$ cat config.mk
export PLATFORM = ihp-sg13g2
export DESIGN_NAME = param_sync_fifo
export DESIGN_NICKNAME = d
export VERILOG_FILES = /design/src/rtl/param_sync_fifo_pkg.sv /design/src/rtl/param_sync_fifo_wrap_counter.sv /design/src/rtl/param_sync_fifo.sv
export SDC_FILE = /design/constraint.sdc
export NUM_CORES = 1
export LEC_CHECK = 0
export ABC_AREA = 1
export BUFFER_PORTS_ARGS = -buffer_cell sg13g2_buf_2
export CAP_MARGIN = 20
export CELL_PAD_IN_SITES_DETAIL_PLACEMENT = 1
export CELL_PAD_IN_SITES_GLOBAL_PLACEMENT = 1
export CORE_ASPECT_RATIO = 1.2
export CORE_UTILIZATION = 43
export DETAILED_ROUTE_END_ITERATION = 10
export HOLD_SLACK_MARGIN = 0.12
export PLACE_DENSITY = 0.74
export SYNTH_ARGS = -nofsm -noshare
export SYNTH_HDL_FRONTEND = slang
export SYNTH_SLANG_ARGS = --single-unit
export TNS_END_PERCENT = 30
$ cat constraint.sdc
create_clock -name clk -period 1.1 [get_ports clk]
set_input_delay 0.22 -clock clk [delete_from_list [all_inputs] [get_ports clk]]
set_output_delay 0.22 -clock clk [all_outputs]
set_load 0.03 [all_outputs]
$ cat src/rtl/param_sync_fifo_pkg.sv
`default_nettype none
// param_sync_fifo_pkg: width helper and default sizing shared with the evaluator datapath.
// Rev 1.0
package param_sync_fifo_pkg;

  localparam int DEFAULT_DATA_WIDTH = 8;
  localparam int DEFAULT_CAPACITY   = 8;

  // Smallest n with 2**n >= value; clog2(1) is 0.
  function automatic int clog2(input int value);
    int result;
    int v;
    result = 0;
    v      = value - 1;
    while (v > 0) begin
      result = result + 1;
      v      = v >> 1;
    end
    return result;
  endfunction

endpackage
`default_nettype wire

$ cat src/rtl/param_sync_fifo_wrap_counter.sv
`default_nettype none
// fifo_wrap_counter: modulo-MODULUS up-counter used as a FIFO read/write pointer.
// Rev 1.0
module fifo_wrap_counter #(
  parameter int WIDTH   = 3,
  parameter int MODULUS = 8
) (
  input  logic             clk,
  input  logic             rst_n,
  input  logic             inc_i,
  output logic [WIDTH-1:0] value_o
);

  localparam logic [WIDTH-1:0] C_LAST = WIDTH'(MODULUS - 1);

  logic [WIDTH-1:0] value_q;
  logic [WIDTH-1:0] value_d;

  // Explicit wrap keeps non-power-of-two moduli inside 0..MODULUS-1.
  always_comb begin
    value_d = value_q;
    if (inc_i) begin
      value_d = (value_q == C_LAST) ? '0 : value_q + WIDTH'(1);
    end
  end

  always_ff @(posedge clk or negedge rst_n) begin
    if (!rst_n) begin
      value_q <= '0;
    end else begin
      value_q <= value_d;
    end
  end

  assign value_o = value_q;

endmodule
`default_nettype wire

$ cat src/rtl/param_sync_fifo.sv
`default_nettype none
// param_sync_fifo: single-clock FIFO using all CAPACITY entries, with occupancy flags and sticky errors.
// Rev 1.0
module param_sync_fifo
  import param_sync_fifo_pkg::*;
#(
  parameter int DATA_WIDTH = DEFAULT_DATA_WIDTH,
  parameter int CAPACITY   = DEFAULT_CAPACITY,
  parameter int PTR_WIDTH  = clog2(CAPACITY),
  parameter int CNT_WIDTH  = clog2(CAPACITY + 1),
  parameter int AF_LEVEL   = 6,
  parameter int AE_LEVEL   = 2
) (
  input  logic                  clk,
  input  logic                  reset,
  input  logic [DATA_WIDTH-1:0] in_data,
  input  logic                  w_en,
  input  logic                  r_en,
  input  logic                  err_clr,
  output logic [DATA_WIDTH-1:0] out_data,
  output logic                  out_valid,
  output logic                  full,
  output logic                  empty,
  output logic                  almost_full,
  output logic                  almost_empty,
  output logic [CNT_WIDTH-1:0]  count,
  output logic                  overflow,
  output logic                  underflow
);

  localparam logic [CNT_WIDTH-1:0] C_FULL = CNT_WIDTH'(CAPACITY);

  logic [DATA_WIDTH-1:0] mem_q [CAPACITY];
  logic [PTR_WIDTH-1:0]  w_ptr;
  logic [PTR_WIDTH-1:0]  r_ptr;

  logic [CNT_WIDTH-1:0]  count_q,     count_d;
  logic [DATA_WIDTH-1:0] out_data_q,  out_data_d;
  logic                  out_valid_q, out_valid_d;
  logic                  overflow_q,  overflow_d;
  logic                  underflow_q, underflow_d;
  logic                  rd_ok;
  logic                  wr_ok;

  assign empty        = (count_q == '0);
  assign full         = (count_q == C_FULL);
  assign almost_full  = (32'(count_q) >= 32'(AF_LEVEL));
  assign almost_empty = (32'(count_q) <= 32'(AE_LEVEL));

  // A full FIFO still takes a write when a read frees a slot in the same cycle.
  always_comb begin
    rd_ok       = r_en && !empty;
    wr_ok       = w_en && (!full || rd_ok);

    count_d     = count_q;
    if (wr_ok && !rd_ok) begin
      count_d = count_q + CNT_WIDTH'(1);
    end else if (rd_ok && !wr_ok) begin
      count_d = count_q - CNT_WIDTH'(1);
    end

    out_valid_d = rd_ok;
    out_data_d  = rd_ok ? mem_q[r_ptr] : out_data_q;

    // A new error in the same cycle as err_clr leaves the flag set.
    overflow_d  = (w_en && !wr_ok) ? 1'b1 : (err_clr ? 1'b0 : overflow_q);
    underflow_d = (r_en && empty)  ? 1'b1 : (err_clr ? 1'b0 : underflow_q);
  end

  always_ff @(posedge clk or negedge reset) begin
    if (!reset) begin
      count_q     <= '0;
      out_data_q  <= '0;
      out_valid_q <= 1'b0;
      overflow_q  <= 1'b0;
      underflow_q <= 1'b0;
    end else begin
      count_q     <= count_d;
      out_data_q  <= out_data_d;
      out_valid_q <= out_valid_d;
      overflow_q  <= overflow_d;
      underflow_q <= underflow_d;
    end
  end

  always_ff @(posedge clk) begin
    if (wr_ok) begin
      mem_q[w_ptr] <= in_data;
    end
  end

  fifo_wrap_counter #(
    .WIDTH   (PTR_WIDTH),
    .MODULUS (CAPACITY)
  ) u_w_ptr (
    .clk     (clk),
    .rst_n   (reset),
    .inc_i   (wr_ok),
    .value_o (w_ptr)
  );

  fifo_wrap_counter #(
    .WIDTH   (PTR_WIDTH),
    .MODULUS (CAPACITY)
  ) u_r_ptr (
    .clk     (clk),
    .rst_n   (reset),
    .inc_i   (rd_ok),
    .value_o (r_ptr)
  );

  assign out_data  = out_data_q;
  assign out_valid = out_valid_q;
  assign count     = count_q;
  assign overflow  = overflow_q;
  assign underflow = underflow_q;

endmodule
`default_nettype wire

==> flow_summary.toml, run 1 <==
[cts]
cts_tree = "built"
clk_pin_slew_ns = 0.03
cts_root_buf = "buf_8"
cts_buffer_depth = 2
insertion_delay_ns = 0.30
cts_buffers = 17
cts-htree-levels = 4
clock_sinks = 85

[global_routing]
grt_max_degree = 17
grt_pass1_wl_um = 24220
grt_pass1_vias = 3596
grt.overflow.total = 0
gr-usage-all-layers_pct = 7.998
antenna_found_initial = 0

[critical_path]
rr_endpoint = "mem_q[3][5]"
cp_data_required_time_ns = 0.88
cp_num_buf_inv = 6
slowest_stage = "dfrbpq_2"
crit_path_start_kind = "flop"
reg2reg_depth = 9
path_cells = "buf_2 -> buf_8 -> inv_8 -> buf_8 -> o21ai_1 -> inv_1 -> buf_8"
path_max_fanout = 3
cp-end-kind = "primary output"
cp_common_cell = "buf_8"
r2r_start = "count[3]"
crit_family = "buffers and inverters"
cp.arrival_ns = 0.98
r2r_slack_ns = -0.08
path_class = "reg2out"
slowest_delay_ns = 0.19

[sta]
setup_tns_ns = -1.889
setup_viol = 48
drv_slew = 0
clock_skew_ns = 0.01074
layout_worst_path_cycle_share_pct = 109.3
rsz0062_at_grt = "yes"
fin_crit_ns = 1.203
drv_fanout = 1
max_slew.worst_pin.slew_ns = 0.2481
fmax_ghz = 0.8316
slew_headroom_pct = 90.11
finalHoldViolCount = 0
worst_slack_ns = -0.1025

[place]
place_congestion = 0.4466
dp_slack_ns = -0.1335
io_buffers = 31
hpwl_um = 11400

[pwr]
p_comb_share_pct = 31.4
power.share.clock_pct = 22.0
irDropWorstVdd_uv = 18580
p_sw_mw = 4.175
swShare_pct = 28.66
power_frac_seq_pct = 46.6
internal-power_mw = 10.39
power.density_nw_per_um2 = 1439
power.leakage_nw = 416.2

[outcome]
status = "finished, violations left"
failed_checks = "max-fanout violations, negative setup slack"

[die]
fp.dieH_um = 178.1
ios = 32
tapCellCount = 0
core-area_um2 = 16580
die_area_um2 = 27480
rows = 37
die_w_um = 154.3
initial_core_util_pct = 44.27

[drt]
drtAntennaViolNets = 0
vias = 3516
drtIter0Drc = 232
vias_per_cell = 5.572
wl_per_cell_um = 25.44
dr.pass1.iters = 4
drt_wl_total_um = 16050
drc = 0

[layout]
nNetsFinal = 635
diodes = 0
area.sequential_um2 = 4171
drive_gt1_share_pct = 31.22
multi_input_area_um2 = 2809
fill_cells = 1089
area_growth_pct = 37.96
postLayoutCoreUtil_pct = 61.08

[synthesis]
ys_types = 25
synth_top_area_share_pct = 56.72
ys_ff_latch = 85
yosys_warnings = 1
synth_area_um2 = 7341
ys_top_cells_by_area = "dfrbpq_1, o21ai_1, a21oi_1"
avgSynthCellArea_um2 = 16.84
synth_top_cell_by_area = "dfrbpq_1"
ys_seq_area_share_pct = 56.72
syn_inst = 436

[hold_path]
hp-class = "in2async"

[job]
cap_violations = 0
[metal layers]
metal	vias up	wire length (um)	track usage (%)
Metal5	-	0	0
Metal1	1832	-	-
Metal3	59	5553	9.804
Metal4	0	530	0.5716
Metal2	1625	9969	23.44
[sequential cells by signal, indices dropped and copies added, names as in the netlist]
signal           flops
overflow             1
u_r_ptr.value_o      3
underflow            1
u_w_ptr.value_o      3
out_data             8
out_valid            1
count                4
mem_q               64
[worst reg2reg max path, delay by kind of cell, from the launching register on]
| kind | cells | stage delay (ns) |
|---|---|---|
| AOI/OAI and AO/OA | 1 | 0.09 |
| buffers and inverters | 3 | 0.28 |
| DFF | 1 | 0.20 |
| and+or+nand+nor | 5 | 0.47 |
[cells in the final DEF (no fill, tap or decap), types with 9 or more instances in the layout]
master,n
dfrbpq_1,81
tiehi,64
o21ai_1,61
buf_2,52
inv_1,51
a21oi_1,42
buf_1,37
nor2_2,34
nand2_1,34
nand3_1,25
nand2_2,24
a21oi_2,22
buf_8,20
buf_16,20
nor2_1,13
xnor2_1,9
[synth_stat cells, drive strengths merged]
cell / number
a221oi: 2
xnor2: 9
a22oi: 2
nor3: 7
nand2: 58
nor2b: 1
tiehi: 1
nand2b: 3
nand3: 25
and2: 1
nand4: 1
buf: 21
a21oi: 64
inv: 48
dfrbpq: 85
nor2: 47
o21ai: 61
[power groups by stage]
stage                     combinational (mW)  clock, mW  sequential [mW]
after floorplan                         2.33          0             6.80
after global placement                  3.68          0             6.73
after detailed placement                3.82          0             6.77
after CTS                               4.18       3.26             6.75
after global routing                    5.06       3.37             6.90
final                                   4.57       3.21             6.79
[cell type report]
class | instances | area share (%)
Clock inverter | 11 | 0.5912
Clock buffer | 17 | 7.399
Multi-Input combinational cell | 281 | 27.73
Sequential cell | 85 | 41.19
Inverter | 48 | 2.974
Tie cell | 64 | 4.586
Timing Repair Buffer | 125 | 15.53
[per-stage QoR]
stage	hold WS, ns	cells	total power [mW]	instance area (um^2)
floorplan	0.2678	499	9.131	7833
global placement	0.2784	571	10.42	8546
detailed placement	0.2814	571	10.58	8546
CTS	0.1598	618	14.19	9774
global route	0.1216	631	15.34	10130
finish	0.1627	631	14.57	10130
[how the worst max path moves through the flow]
stage | end | start | cells after the start | slack [ns]
2_1_floorplan | mem_q[4][7] | count[0] | 9 | -0.05
3_3_place_gp | mem_q[6][0] | r_en | 10 | -0.08
3_5_place_dp | mem_q[6][0] | r_en | 10 | -0.13
4_1_cts | almost_empty | count[1] | 6 | -0.05
5_1_grt | mem_q[2][1] | count[3] | 10 | -0.18
6_report | almost_empty | count[1] | 7 | -0.10
[logic make-up after synthesis]
kind of cell | synth area share [%]
flip-flops | 56.72
other | 0.09886
AO/OA/AOI/OAI | 16.81
buffers and inverters | 7.514
AND/OR/NAND/NOR | 17.08
XOR/XNOR | 1.780
[timing repair]
action	CTS	global route
endpoints found under the setup margin	50	77
gates resized for setup	31	58
endpoints found under the hold margin	15	0
pin swaps	12	18
setup buffers	12	13
hold buffers	8	0
(Power assumes the default switching activity.)
==> run 2: changes to the inputs <==
--- a/config.mk
+++ b/config.mk
@@ -11,11 +11,12 @@
 export CELL_PAD_IN_SITES_DETAIL_PLACEMENT = 1
 export CELL_PAD_IN_SITES_GLOBAL_PLACEMENT = 1
 export CORE_ASPECT_RATIO = 1.2
-export CORE_UTILIZATION = 43
+export CORE_UTILIZATION = 48
 export DETAILED_ROUTE_END_ITERATION = 10
 export HOLD_SLACK_MARGIN = 0.12
-export PLACE_DENSITY = 0.74
+export PLACE_DENSITY = 0.79
+export REMOVE_ABC_BUFFERS = 1
 export SYNTH_ARGS = -nofsm -noshare
 export SYNTH_HDL_FRONTEND = slang
 export SYNTH_SLANG_ARGS = --single-unit
-export TNS_END_PERCENT = 30
+export TNS_END_PERCENT = 50
==> constraint.sdc (replaced) <==
create_clock -name clk -period 1.3 [get_ports clk]
set_input_delay 0.26 -clock clk [delete_from_list [all_inputs] [get_ports clk]]
set_output_delay 0.26 -clock clk [all_outputs]
set_load 0.03 [all_outputs]
==> run 2 against run 1 <==
The flow finishes with violations (max-fanout violations). Clock skew down 0.0069 ns. Power down 28%. Global-route usage up 0.068 points. Die area down 8.3%. Highest routed layer unchanged. Register-to-register slack better by 0.16 ns. Cell count down 5.4%. Sequential power down 16%. Largest cell class unchanged. Utilization down 1.1 points. Sequential share of layout area up 5.6 points. Via count down 6.8%.
==> flow_summary.toml, run 2 (synthesis results as in run 1) <==
[global_routing]
grt.overflow.total = 0
grt_pass1_wl_um = 22830
antenna_found_initial = 0
grt_max_degree = 17
grt_pass1_vias = 3464
gr-usage-all-layers_pct = 8.066

[drt]
drt_wl_total_um = 14340
wl_metal4_um = 144
vias_per_cell = 5.489
vias = 3277
drc = 0
metal3_length_um = 5986
dr.pass1.iters = 4
drt-metal2-wl_um = 8212
drtAntennaViolNets = 0
wl_per_cell_um = 24.03
drtIter0Drc = 129
dr.max_layer_used = "Metal4"

[layout]
fill_cells = 997
mostFrequentLayoutCells = "dfrbpq_1, tiehi, o21ai_1, a21oi_1, inv_1"
drive_gt1_share_pct = 19.60
largest_reg_flops = 64
area.sequential_um2 = 4166
nNetsFinal = 601
finalNonFillerCells = 597
layout_commonest_cell = "dfrbpq_1"
largest-register = "mem_q"
diodes = 0
fin_area_um2 = 8912
multi_input_area_um2 = 2618
area_growth_pct = 21.40
postLayoutCoreUtil_pct = 59.98

[critical_path]
slowest_stage = "dlygate4sd3_1"
cp_data_required_time_ns = 1.51
path_cells = "dlygate4sd3_1 -> buf_2 -> nand2_2 -> inv_4 -> nand2_2 -> buf_1 -> nor3_2 -> buf_4 -> nand2_1 -> o21ai_1"
cp-end-kind = "flop"
cp.arrival_ns = 1.44
path_class = "in2reg"
cp_num_buf_inv = 5
crit_family = "buffers and inverters"
cp_common_cell = "nand2_2"
crit_path_start_kind = "input pin"
slowest_delay_ns = 0.36
path_max_fanout = 8

[place]
dp_cells = 555
hpwl_um = 11110
io_buffers = 31
place_area_um2 = 8237
place_congestion = 0.4540

[die]
core-area_um2 = 14860
ios = 32
tapCellCount = 0
initial_core_util_pct = 49.40
fp.dieH_um = 170.5
die_area_um2 = 25210
rows = 35
die_w_um = 147.9

[cts]
cts-htree-levels = 4
cts_buffers = 17
cts_tree = "built"
insertion_delay_ns = 0.34
cts_root_buf = "buf_4"
cts_buffer_depth = 2
clk_pin_slew_ns = 0.03
clock_sinks = 85

[sta]
setup_viol = 0
slew_headroom_pct = 90.02
finalHoldViolCount = 0
clock_skew_ns = 0.003876
drv_fanout = 1
setup_tns_ns = 0
layout_worst_path_cycle_share_pct = 94.93
max_slew.worst_pin.slew_ns = 0.2503
drv_slew = 0
fin_crit_ns = 1.234
fmax_ghz = 0.8103
rsz0062_at_grt = "yes"

[outcome]
failed_checks = "max-fanout violations"
status = "finished, violations left"

[pwr]
power.leakage_nw = 362.7
irDropWorstVdd_uv = 13210
power.density_nw_per_um2 = 1169

[job]
cap_violations = 0

[hold_path]
hp-class = "in2reg"
==> run 2: changes by cell type in the layout (fill, tap and decap cells not counted), moves of 7 or more <==
cell,change
a21oi_1,+13
a21oi_2,-13
buf_1,-8
buf_16,-20
buf_2,-7
nand2_1,+13
nand2_2,-13
nor2_1,+19
nor2_2,-19
==> run 2: final cells by class <==
| cell class | instances | area share [%] |
|---|---|---|
| clock inverters | 11 | 0.6718 |
| flip-flops and latches | 85 | 46.74 |
| tie cells | 64 | 5.212 |
| inverters | 48 | 3.074 |
| repair buffers | 91 | 10.53 |
| clock buffers | 17 | 4.397 |
| multi-input cells | 281 | 29.38 |
==> run 2: tightest hold or removal path: stages <==
cell and delay (ns):
buf_2 0.08, nand2_1 0.05, o21ai_1 0.05
==> run 2: per-layer routing <==
metal,up-vias,GRT usage [%]
Metal3,28,12.25
Metal1,1753,-
Metal2,1496,20.98
Metal5,-,0
Metal4,0,0.07343
==> run 2: path summary, 6_finish.rpt <==
| path | startpoint | to | slack (ns) | cells after the start |
|---|---|---|---|---|
| setup / recovery | w_en | mem_q[5][1] | 0.07 | 10 |
| hold / removal | in_data[2] | mem_q[1][2] | 0.13 | 3 |
| setup reg to reg | count[3] | mem_q[5][1] | 0.08 | 11 |
| hold reg to reg | mem_q[7][3] | mem_q[7][3] | 0.29 | 2 |
| max in group asynchronous | reset | u_r_ptr.value_o[0] | 0.83 | 2 |
| min in group asynchronous | reset | count[0] | 0.15 | 1 |
==> run 2: power by group <==
group | switching (mW) | internal, mW
Combinational | 1.90 | 1.19
Clock | 0.689 | 0.953
Sequential | 0.460 | 5.23
==> run 2: what timing repair did <==
| action | in CTS | in global routing |
|---|---|---|
| resized for setup | 0 | 6 |
| endpoints found under the setup margin | 0 | 18 |
| hold endpoints to repair | 12 | 2 |
| hold buffers | 7 | 3 |
| setup buffers | 0 | 4 |
==> run 2: per-stage QoR <==
step / worst slack (ns) / hold slack [ns] / power [mW]
floorplan: -0.03976 / 0.2680 / 7.517
global placement: 0.01350 / 0.2778 / 8.559
detailed placement: -0.05772 / 0.2828 / 8.753
CTS: 0.005410 / 0.1202 / 10.42
global route: -0.01376 / 0.1195 / 11.05
finish: 0.06588 / 0.1308 / 10.42
==> run 3: changes to the inputs <==
--- a/config.mk
+++ b/config.mk
@@ -11,6 +11,7 @@
 export CELL_PAD_IN_SITES_DETAIL_PLACEMENT = 1
 export CELL_PAD_IN_SITES_GLOBAL_PLACEMENT = 1
 export CORE_ASPECT_RATIO = 1.2
+export CORE_MARGIN = 22
 export CORE_UTILIZATION = 48
 export DETAILED_ROUTE_END_ITERATION = 10
 export HOLD_SLACK_MARGIN = 0.12
==> run 3 against run 2 <==
The flow still finishes with violations (max-fanout violations). Routed wire length decreased by 2.7%. Cell count is 0.17% lower. Power shrank 1.1%. First-iteration DRC count fell by 17%. Via count is 0.15% higher. Non-clock buffer count decreased by 1. Largest cell class unchanged. Highest routed layer unchanged.
==> flow_summary.toml, run 3 (synthesis results as in run 1) <==
[critical_path]
critical_path.startpoint = "count[0]"
r2r_slack_ns = 0.11
rr_endpoint = "count[2]"
reg2reg_depth = 9
path_class = "reg2out"
r2r_start = "count[2]"
crit_end = "almost_empty"
path_max_fanout = 5
cp.arrival_ns = 0.94
cp-end-kind = "primary output"
crit_path_start_kind = "flop"
cp_data_required_time_ns = 1.04

[drt]
drt_wl_total_um = 13960
wl_per_cell_um = 23.42
vias_per_cell = 5.507
drtIter0Drc = 107
vias = 3282
drc = 0
dr.pass1.iters = 4
drtAntennaViolNets = 0

[layout]
largest_reg_flops = 64
diodes = 0
finalNonFillerCells = 596
drive_gt1_share_pct = 19.63
mostFrequentLayoutCells = "dfrbpq_1, tiehi, o21ai_1, a21oi_1, inv_1"
postLayoutCoreUtil_pct = 59.19
nNetsFinal = 600
largest-register = "mem_q"
area_growth_pct = 20.32
layout_commonest_cell = "dfrbpq_1"

[global_routing]
gr-usage-all-layers_pct = 7.134
grt_pass1_wl_um = 22380
grt_max_degree = 17
grt.overflow.total = 0
grt_pass1_vias = 3495
antenna_found_initial = 0

[outcome]
status = "finished, violations left"
failed_checks = "max-fanout violations"

[pwr]
power.density_nw_per_um2 = 1167
power.leakage_nw = 367.1
irDropWorstVdd_uv = 9326
total_power_mw = 10.31

[sta]
setup_tns_ns = 0
fin_crit_ns = 1.200
drv_slew = 0
layout_worst_path_cycle_share_pct = 92.29
fmax_ghz = 0.8335
setup_viol = 0
slew_headroom_pct = 91.40
finalHoldViolCount = 0
drv_fanout = 1
clock_skew_ns = 0.003893
timing.hold.ws_ns = 0.1386
max_slew.worst_pin.slew_ns = 0.2156

[die]
initial_core_util_pct = 49.19
tapCellCount = 0
core-area_um2 = 14920
fp.dieH_um = 179.5
die_area_um2 = 28160
die_w_um = 156.9
ios = 32
rows = 35

[hold_path]
hp-class = "in2reg"

[cts]
clock_sinks = 85
cts_buffer_depth = 2
cts_tree = "built"
cts-htree-levels = 4
clk_pin_slew_ns = 0.04
cts_buffers = 17
cts_root_buf = "buf_4"
insertion_delay_ns = 0.34

[place]
hpwl_um = 10850
place_congestion = 0.4846
io_buffers = 31
dp_cells = 553

[job]
cap_violations = 0
## run 3: changes by cell type in the layout (fill, tap and decap cells not counted), sizes merged
cell and delta:
buf +1, dlygate4sd3 -2
## run 3: timing repair
action | in CTS | in global routing
resized for setup | 0 | 10
endpoints found under the hold margin | 12 | 0
hold buffers | 8 | 0
setup endpoints to repair | 0 | 15
setup buffers | 0 | 7
## run 3: area by class of cell
cell class                 count  area (um^2)
sequential                    85         4166
tie                           64        464.5
timing repair buffer          90        854.6
clock inverter                11        59.88
inverter                      48        274.0
clock buffer                  17        391.9
fill                        1015         6091
multi-input combinational    281         2622
## run 3: report_power, final
group / switching [mW] / internal, mW / total (mW)
combinational: 1.87 / 1.12 / 2.98
clock: 0.697 / 0.954 / 1.65
sequential: 0.443 / 5.23 / 5.67
## run 3: through the flow
stage,cell area (um^2),setup slack (ns)
finish,8833,0.1003
global route,8833,-0.02848
CTS,8754,0.02048
detailed placement,8172,-0.0007978
global placement,8172,0.06775
floorplan,7519,-0.03976
## run 3: per-layer routing
layer	GRT usage (%)	vias to the layer above	routed length, um
Metal5	0	-	0
Metal4	0.04998	0	99
Metal2	18.33	1507	7823
Metal3	11.06	27	6038
Metal1	-	1748	-
## run 3: how the worst min path moves through the flow
| stage | startpoint | end | depth (start not counted) |
|---|---|---|---|
| final | in_data[2] | mem_q[5][2] | 3 |
| after global routing | in_data[2] | mem_q[5][2] | 3 |
| after CTS | in_data[2] | mem_q[5][2] | 3 |
| after detailed placement | mem_q[3][3] | mem_q[3][3] | 2 |
| after global placement | mem_q[3][5] | mem_q[3][5] | 2 |
| after floorplan | mem_q[3][1] | mem_q[3][1] | 2 |
## run 3: critical path, stage by stage (launching register included)
cell and delay [ns]:
dfrbpq_1 0.20, buf_4 0.12, inv_1 0.04, o21ai_1 0.10
inv_1 0.04, buf_2 0.11
